## src/rtl/dma_ahb_master_seq.sv

```systemverilog
`default_nettype none
// +--------------------------------------------------------------------------+
// | Module      : dma_ahb_master_seq                                         |
// | Description : AHB-Lite master sequencer for the DMA. On an arbiter grant  |
// |               it latches the selected stream's request and runs one       |
// |               fixed-length burst (SINGLE/INCR4/8/16) with overlapped      |
// |               address and data phases, reporting per-beat, per-burst and  |
// |               error completion back to the stream logic.                  |
// | Revision    : 1.0 - initial release                                      |
// +--------------------------------------------------------------------------+
// | Ports                                                                    |
// |   i_clk, i_nreset        clock, asynchronous active-low reset             |
// |   i_master_en            grant; starts a burst when sampled in IDLE       |
// |   i_stream_sel           granted stream                                   |
// |   i_addr/size/burst/     per-stream request fields                        |
// |   i_write/i_wdata                                                         |
// |   o_master_ready         high only in IDLE                                |
// |   o_beat_done/o_burst_done/o_error  one-cycle completion pulses           |
// |   o_beat_stream          stream owning the current burst                  |
// |   o_next_addr            address after last completed beat               |
// |   o_rdata/o_rdata_valid  captured read data                               |
// |   o_h*, i_h*             AHB-Lite master interface                        |
// +--------------------------------------------------------------------------+
module dma_ahb_master_seq #(
   parameter int numb_ch = 1,
   localparam int SW = (numb_ch > 1) ? $clog2(numb_ch) : 1
) (
   input  logic            i_clk,
   input  logic            i_nreset,
   input  logic            i_master_en,
   input  logic [SW-1:0]   i_stream_sel,
   input  logic [31:0]     i_addr  [numb_ch],
   input  logic [1:0]      i_size  [numb_ch],
   input  logic [1:0]      i_burst [numb_ch],
   input  logic            i_write [numb_ch],
   input  logic [31:0]     i_wdata [numb_ch],
   output logic            o_master_ready,
   output logic            o_beat_done,
   output logic [SW-1:0]   o_beat_stream,
   output logic            o_burst_done,
   output logic            o_error,
   output logic [31:0]     o_next_addr,
   output logic [31:0]     o_rdata,
   output logic            o_rdata_valid,
   output logic [31:0]     o_haddr,
   output logic [1:0]      o_htrans,
   output logic            o_hwrite,
   output logic [2:0]      o_hsize,
   output logic [2:0]      o_hburst,
   output logic [3:0]      o_hprot,
   output logic [31:0]     o_hwdata,
   input  logic            i_hready,
   input  logic            i_hresp,
   input  logic [31:0]     i_hrdata
);

   localparam logic [1:0] HT_IDLE   = 2'b00;
   localparam logic [1:0] HT_NONSEQ = 2'b10;
   localparam logic [1:0] HT_SEQ    = 2'b11;

   typedef enum logic [1:0] {
      S_IDLE = 2'd0,
      S_BUS  = 2'd1,
      S_LAST = 2'd2,
      S_ERR  = 2'd3
   } state_t;

   state_t        state, state_nxt;
   logic [SW-1:0] stream, stream_nxt;
   logic [31:0]   haddr, haddr_nxt;
   logic [31:0]   dp_addr, dp_addr_nxt;     // address of the beat in data phase
   logic [31:0]   hwdata, hwdata_nxt;
   logic [31:0]   rdata, rdata_nxt;
   logic [31:0]   next_addr, next_addr_nxt;
   logic [1:0]    htrans, htrans_nxt;
   logic [2:0]    hsize, hsize_nxt;
   logic [2:0]    hburst, hburst_nxt;
   logic          hwrite, hwrite_nxt;
   logic [3:0]    addr_left, addr_left_nxt; // address phases still to issue after the current one
   logic          dp, dp_nxt;               // a data phase is in progress
   logic          beat_done, beat_done_nxt;
   logic          burst_done, burst_done_nxt;
   logic          error, error_nxt;
   logic          rdata_valid, rdata_valid_nxt;

   // Decode of the request currently presented by the arbiter.
   logic [31:0]   req_addr;
   logic [1:0]    req_size;
   logic [4:0]    req_beats;
   logic [6:0]    req_span;
   logic [11:0]   req_end;
   logic          req_split;
   logic          req_aligned;
   logic [2:0]    req_hburst;
   logic [31:0]   step;

   assign step = 32'd1 << hsize[1:0];

   always_comb begin
      req_addr = i_addr[i_stream_sel];
      req_size = (i_size[i_stream_sel] == 2'd3) ? 2'd2 : i_size[i_stream_sel];
      case (i_burst[i_stream_sel])
         2'd0:    begin req_beats = 5'd1;  req_hburst = 3'b000; end
         2'd1:    begin req_beats = 5'd4;  req_hburst = 3'b011; end
         2'd2:    begin req_beats = 5'd8;  req_hburst = 3'b101; end
         default: begin req_beats = 5'd16; req_hburst = 3'b111; end
      endcase
      req_span = 7'(req_beats) << req_size;
      // A burst that would run past a 1KB boundary is issued as SINGLEs.
      req_end   = {2'b00, req_addr[9:0]} + {5'b00000, req_span};
      req_split = (req_end > 12'd1024);
      case (req_size)
         2'd0:    req_aligned = 1'b1;
         2'd1:    req_aligned = ~req_addr[0];
         default: req_aligned = ~|req_addr[1:0];
      endcase
   end

   always_comb begin
      state_nxt       = state;
      stream_nxt      = stream;
      haddr_nxt       = haddr;
      dp_addr_nxt     = dp_addr;
      hwdata_nxt      = hwdata;
      rdata_nxt       = rdata;
      next_addr_nxt   = next_addr;
      htrans_nxt      = htrans;
      hsize_nxt       = hsize;
      hburst_nxt      = hburst;
      hwrite_nxt      = hwrite;
      addr_left_nxt   = addr_left;
      dp_nxt          = dp;
      beat_done_nxt   = 1'b0;
      burst_done_nxt  = 1'b0;
      error_nxt       = 1'b0;
      rdata_valid_nxt = 1'b0;

      case (state)
         S_IDLE: begin
            if (i_master_en) begin
               stream_nxt = i_stream_sel;
               if (!req_aligned) begin
                  error_nxt     = 1'b1;
                  next_addr_nxt = req_addr;
               end else begin
                  state_nxt     = S_BUS;
                  haddr_nxt     = req_addr;
                  htrans_nxt    = HT_NONSEQ;
                  hsize_nxt     = {1'b0, req_size};
                  hburst_nxt    = req_split ? 3'b000 : req_hburst;
                  hwrite_nxt    = i_write[i_stream_sel];
                  addr_left_nxt = 4'(req_beats - 5'd1);
                  dp_nxt        = 1'b0;
               end
            end
         end

         S_BUS, S_LAST: begin
            if (dp && i_hresp) begin
               // Error response: drop any pending address immediately.
               htrans_nxt = HT_IDLE;
               if (i_hready) begin
                  error_nxt     = 1'b1;
                  next_addr_nxt = dp_addr;
                  dp_nxt        = 1'b0;
                  state_nxt     = S_IDLE;
               end else begin
                  state_nxt = S_ERR;
               end
            end else if (i_hready) begin
               if (dp) begin
                  beat_done_nxt = 1'b1;
                  if (!hwrite) begin
                     rdata_nxt       = i_hrdata;
                     rdata_valid_nxt = 1'b1;
                  end
               end
               if (state == S_LAST) begin
                  burst_done_nxt = 1'b1;
                  next_addr_nxt  = dp_addr + step;
                  dp_nxt         = 1'b0;
                  state_nxt      = S_IDLE;
               end else begin
                  // Address phase accepted: it becomes the new data phase.
                  dp_nxt      = 1'b1;
                  dp_addr_nxt = haddr;
                  if (hwrite) begin
                     hwdata_nxt = i_wdata[stream];
                  end
                  if (addr_left == 4'd0) begin
                     htrans_nxt = HT_IDLE;
                     state_nxt  = S_LAST;
                  end else begin
                     haddr_nxt     = haddr + step;
                     htrans_nxt    = (hburst == 3'b000) ? HT_NONSEQ : HT_SEQ;
                     addr_left_nxt = addr_left - 4'd1;
                  end
               end
            end
         end

         S_ERR: begin
            if (i_hready) begin
               error_nxt     = 1'b1;
               next_addr_nxt = dp_addr;
               dp_nxt        = 1'b0;
               state_nxt     = S_IDLE;
            end
         end

         default: state_nxt = S_IDLE;
      endcase
   end

   always_ff @(posedge i_clk or negedge i_nreset) begin
      if (!i_nreset) begin
         state       <= S_IDLE;
         stream      <= '0;
         haddr       <= '0;
         dp_addr     <= '0;
         hwdata      <= '0;
         rdata       <= '0;
         next_addr   <= '0;
         htrans      <= HT_IDLE;
         hsize       <= '0;
         hburst      <= '0;
         hwrite      <= 1'b0;
         addr_left   <= '0;
         dp          <= 1'b0;
         beat_done   <= 1'b0;
         burst_done  <= 1'b0;
         error       <= 1'b0;
         rdata_valid <= 1'b0;
      end else begin
         state       <= state_nxt;
         stream      <= stream_nxt;
         haddr       <= haddr_nxt;
         dp_addr     <= dp_addr_nxt;
         hwdata      <= hwdata_nxt;
         rdata       <= rdata_nxt;
         next_addr   <= next_addr_nxt;
         htrans      <= htrans_nxt;
         hsize       <= hsize_nxt;
         hburst      <= hburst_nxt;
         hwrite      <= hwrite_nxt;
         addr_left   <= addr_left_nxt;
         dp          <= dp_nxt;
         beat_done   <= beat_done_nxt;
         burst_done  <= burst_done_nxt;
         error       <= error_nxt;
         rdata_valid <= rdata_valid_nxt;
      end
   end

   assign o_master_ready = (state == S_IDLE);
   assign o_beat_done    = beat_done;
   assign o_beat_stream  = stream;
   assign o_burst_done   = burst_done;
   assign o_error        = error;
   assign o_next_addr    = next_addr;
   assign o_rdata        = rdata;
   assign o_rdata_valid  = rdata_valid;
   assign o_haddr        = haddr;
   assign o_htrans       = htrans;
   assign o_hwrite       = hwrite;
   assign o_hsize        = hsize;
   assign o_hburst       = hburst;
   assign o_hprot        = 4'b0011;
   assign o_hwdata       = hwdata;

endmodule
`default_nettype wire

```

## config.mk

```make
export PLATFORM = asap7
export DESIGN_NAME = dma_ahb_master_seq
export DESIGN_NICKNAME = d
export VERILOG_FILES = /design/src/rtl/dma_ahb_master_seq.sv
export SDC_FILE = /design/constraint.sdc
export NUM_CORES = 1
export LEC_CHECK = 0
export ABC_CLOCK_PERIOD_IN_PS = 760
export BUFFER_PORTS_ARGS = -buffer_cell BUFx2_ASAP7_75t_R
export CORE_UTILIZATION = 30
export CORNER = BC
export CTS_CLUSTER_SIZE = 24
export DETAILED_ROUTE_END_ITERATION = 12
export PLACE_DENSITY = 0.52
export SETUP_SLACK_MARGIN = 40.0
export SKIP_CTS_REPAIR_TIMING = 1
export SLEW_MARGIN = 5
export SYNTH_ARGS = -nofsm -noshare
export SYNTH_HDL_FRONTEND = slang
export SYNTH_SLANG_ARGS = --single-unit
export TNS_END_PERCENT = 50
```

## constraint.sdc

```tcl
# times in ps, capacitances in fF
create_clock -name i_clk -period 760 [get_ports i_clk]
set_input_delay 38 -clock i_clk [delete_from_list [all_inputs] [get_ports i_clk]]
set_output_delay 38 -clock i_clk [all_outputs]
set_load 2 [all_outputs]
```

== Word level (Yosys, flattened, before mapping) ==
Index checks and enable logic that the tools add are counted.

* $add $sub $neg: 5
* Reduce and logical (&&, ||, !) cells: 20
* Shift operators: 2
* Equality and inequality tests: 19
* Order comparisons: 3
* Bitwise gates (word level): 4
* Mux-type cells: 73

{| class="wikitable"
|+ Operators by type and width
! kind !! number
|-
| $mux W32 || 14
|-
| $pmux W32 S3 || 1
|-
| $add A32 B32 Y32 || 2
|-
| $pmux W32 S2 || 1
|-
| $mux W2 || 17
|-
| $shl A1 B2 Y32 const A || 1
|-
| $mux W1 || 25
|-
| $mux W4 || 6
|-
| $reduce_and A5 Y1 || 4
|-
| $pmux W5 S3 || 1
|-
| $ne A2 B2 Y1 const B || 7
|-
| $add A10 B7 Y11 || 1
|-
| $gt A11 B11 Y1 const B || 1
|-
| $ne A3 B3 Y1 const B || 3
|-
| $pmux W3 S3 || 1
|-
| $eq A2 B2 Y1 const B || 4
|-
| $pmux W4 S2 || 1
|-
| $reduce_and A4 Y1 || 2
|-
| $sub A4 B1 Y4 const B || 2
|-
| $reduce_and A7 Y1 || 1
|-
| $shl A5 B2 Y7 || 1
|-
| $eq A2 B1 Y1 const B || 3
|-
| $logic_not A2 Y1 || 3
|-
| $pmux W1 S3 || 2
|-
| other kinds (16) || 22
|}

* Input bits: 107
* Word-level logic and storage cells: 143
* Register bits: 180
* Output and inout port bits: 147

== Logic depth before layout (Yosys ltp) ==
* Depth in word-level cells: 9
* Depth in mapped cells: 10
* Depth with buffers taken out: 9

== Least setup slack after synthesis ==
No wires, ideal clock.

* Kind: flip-flop to flip-flop
* Start point: register hsize[0], in the netlist o_hsize[0]
* End point: register haddr[26], in the netlist o_haddr[26]
* Setup time: 14.7 ps
* Slack: 477.9 ps
* Data required time: 745.3 ps
* Buffers on the path: 2
* Stages on the path, launching flop included: 10
* Clock period less this slack: 282.1 ps
* Data arrival time: 267.4 ps
* Path through: DFFASRHQNx1 > BUFx6f > OR2x6 > AO221x2 > OR5x1 > OR4x2 > BUFx6f > OR5x1 > OAI21x1 > AO22x2

* Word-level cells in the longest chain between the ends: 7

{| class="wikitable"
|+ Ends and longest elaborated chain
! what !! line !! source
|-
| start, declared || 76 || <nowiki>logic [2:0] hsize, hsize_nxt;</nowiki>
|-
| start signal, assigned || 243 || <nowiki>hsize <= hsize_nxt;</nowiki>
|-
| $shl A1 B2 Y32 || 97 || <nowiki>assign step = 32'd1 << hsize[1:0];</nowiki>
|-
| $add A32 B32 Y32 || 194 || <nowiki>haddr_nxt = haddr + step;</nowiki>
|-
| $mux W32 || 190 || <nowiki>if (addr_left == 4'd0) begin</nowiki>
|-
| $mux W32 || 178 || <nowiki>if (state == S_LAST) begin</nowiki>
|-
| $mux W32 || 170 || <nowiki>end else if (i_hready) begin</nowiki>
|-
| $mux W32 || 159 || <nowiki>if (dp && i_hresp) begin</nowiki>
|-
| $pmux W32 S2 || 138 || <nowiki>case (state)</nowiki>
|-
| end signal, assigned || 237 || <nowiki>haddr <= haddr_nxt;</nowiki>
|-
| end, declared || 70 || <nowiki>logic [31:0] haddr, haddr_nxt;</nowiki>
|}

Every way passes these cells. The select of a mux whose other input is x is not followed.
A chain may end at the register's enable or synchronous reset.

== Worst setup path in the final report ==
* Start point: register state[0]
* End point: register hwdata[3], in the netlist o_hwdata[3]

* Word-level cells in the longest chain between the ends: 3
* Elaborated cells on any way between the ends: 5
* Those cells by class: eq/ne (2); bitwise (1); reduce/logical (2)

{| class="wikitable"
|+ Ends and longest elaborated chain
! what !! line !! source
|-
| start, declared || 68 || <nowiki>state_t state, state_nxt;</nowiki>
|-
| start signal, assigned || 235 || <nowiki>state <= state_nxt;</nowiki>
|-
| $eq A2 B2 Y1 / $eq A2 B1 Y1 (equally long branches) || 138, 178 ||
|-
| $reduce_or A2 Y1 / $not A1 Y1 (equally long branches) || -- ||
|-
| $reduce_and A5 Y1 (no line) (*) || -- ||
|-
| end signal, assigned || 239 || <nowiki>hwdata <= hwdata_nxt;</nowiki>
|-
| end, declared || 72 || <nowiki>logic [31:0] hwdata, hwdata_nxt;</nowiki>
|}

Mark *: on every way between the ends. The rest lies on a longest branch, timed or not.

==> impl_results.md <==
- Final count of pins violating max slew: 0
- F_max: 2250 MHz
- # diodes: 0
- Min-Delay Path Class: input pin to register
- Share of post-route cells with drive strength above 1: 34.3%
- # IOs: 254
- Pwr Density: 13000 mW/mm^2
- Num CTS Buffers: 17
- Leading area contributor after synthesis: DFFASRHQNx1
- Yosys warns: 1
- Seq/Total Area, Yosys: 44.2%
- Core area: 507 um^2
- R2R setup slack: 317 ps
- Hold Vio Cnt, Final: 0
- Worst r2r dst: o_hwdata[3]
- Worst Hold Launch: i_addr[19]
- Cell area after synthesis: 154 um^2
- Overflow after GRT: 0
- Sink Count: 180
- Hold EP: o_haddr[19]
- P&R area growth vs syn: 27.4%
- CP Data Required Time: 814 ps
- Initial Utilization: 30.5%
- Hold Path Depth: 4
- Pleak: 92.6 nW
- Tcrit/Tclk final: 58.4%
- DRC Markers: 0
- First drt pass iteration count: 4
- Kind of start point of the critical path: register
- Most common cell in the synthesized netlist: INVx1
- CTS tree: done
- Largest net degree at the start of global routing: 115
- Reg2reg path depth: 7
- Asr flop ratio synth: 100%
- Finish-stage setup viols: 0
- GR Util All Layers: 8.38%
- Final instance area: 197 um^2
- Dpl hpwl: 3160 um
- PortBufs: 248
- Vias/cell: 6.96
- CP Capture Type: register
- DP Worst Slack: 324 ps
- Peak VDD IR: 0.00434 V
- Die area: 610 um^2
- Crit path max fanout: 41
- Root Buffer Master: BUFx8
- Starting DRC count in detailed routing: 363
- Critical Path AT: 497 ps
- Fin nets: 1762
- Routability cong.: 0.557
- Die Span Y: 24.7 um
- Status: complete, no violations
- Vias: 12745
- Critical path type: register to register
- Drt total wl: 4330 um
- Max_cap viols: 0
- Final Power: 2.55 mW
- Fin Setup TNS: 0 ps
- Seq cells post-synth: 180
- FP Rows: 83
- Top cells by area, synth: DFFASRHQNx1 44%, AO21x1 8.0%, INVx1 5.5%
- RR Startpoint: state[0]
- Horiz. Die Dim: 24.7 um
- Final core utilization: 38.8%
- Final worst slack: 317 ps
- Cells after Synth: 1148
- Avg Cell Area, Syn: 0.135 um^2
- Most frequent cells after synthesis: 196 x INVx1, 180 x DFFASRHQNx1, 142 x AO21x1
- Clk slew on worst S/H paths: 11 ps
- ANT nets after route: 0
- Final Critical Period: 444 ps
- Cell Area, Placed: 180 um^2
- WL/cell: 2.37 um
- Cell variety after synth: 42
- Slew margin rel.: 18.9%
- Main synth FF type: DFFASRHQNx1
- Clock tree buffer depth: 2
- Worst-skew pair later-pin latency: 63 ps
- First-pass GRT wire length: 6320 um
- Synth top area share: 44.2%
- RSZ-0062 raised after global routing: false
- Worst Skew: 5.98 ps
- H-tree Lvls: 4
- Vias in the first global route: 10664
- Measured slew at the worst slew-check pin: 259 ps
layout by cell type (no fill, tap or decap), drive strengths merged, types with 12 or more instances in the layout:
master,netlist,layout
DFFASRHQN,180,180
OR3,45,45
OR4,13,13
TIEHI,1,182
OA21,61,61
AO221,12,12
AND2,26,26
AND3,29,29
NOR2,77,77
AOI21,15,15
OAI21,25,25
XNOR2,14,14
AO21,142,142
OAI22,18,18
AO32,24,24
NAND2,62,62
OR2,18,18
AO22,41,41
BUF,82,406
INV,196,203
report_power, final:
part	internal, mW	switching, mW
combinational	0.651	0.678
clock	0.242	0.160
sequential	0.629	0.190
worst max-delay path, cell delays in order (launching register included):
cell and delay (ps):
DFFASRHQNx1 88, INVx1 34, AND2x2 26, AND3x1 103
AND2x2 63, BUFx3 48, NOR2x1 16, AO21x1 19
sequential cells by signal, indices dropped and copies added (netlist names), 2 cells and up:
| register | count |
|---|---|
| dp_addr | 32 |
| o_haddr | 32 |
| o_hwdata | 32 |
| o_next_addr | 32 |
| o_rdata | 32 |
| addr_left | 4 |
| o_hburst | 3 |
| o_hsize | 2 |
| o_htrans | 2 |
| state | 2 |
per-stage QoR:
step                      instances  hold slack (ps)
final                          1830             1.99
after floorplan                1331             21.1
after global routing           1830           -0.310
after detailed placement       1666             39.1
after CTS                      1697            -17.0
after global placement         1666             38.9
worst max-delay path by stage:
stage	startpoint	to
after CTS	state[0]	o_hwdata[4]
after global routing	state[0]	o_hwdata[6]
after global placement	state[0]	o_hwdata[4]
after detailed placement	state[0]	o_hwdata[3]
after floorplan	o_hsize[0]	o_haddr[26]
final	state[0]	o_hwdata[3]
area by class of cell:
cell class	instances	area, um^2
clock buffers	22	6.25
clock inverters	9	1.21
fillers	2605	310
inverters	196	8.57
multi-input cells	688	71.4
flip-flops and latches	180	68.2
well taps	166	4.84
tie cells	185	8.09
repair buffers	384	28.1
metal layers:
metal	track usage (%)	wire length [um]	vias to the layer above
M7	0	0	-
M6	0	0	0
M5	2.53	148	0
M4	3.08	405	150
M3	14.9	1940	771
M2	21.0	1830	7112
M1	-	-	4712
cell families after synthesis:
logic type / synth area share [%]
fa+ha+maj: 0.566
xor+xnor: 1.76
flops: 44.2
buf+inv: 9.54
simple gates: 17.4
other cells: 0.0566
compound gates: 26.5
Power figures use the tool's default switching activity.
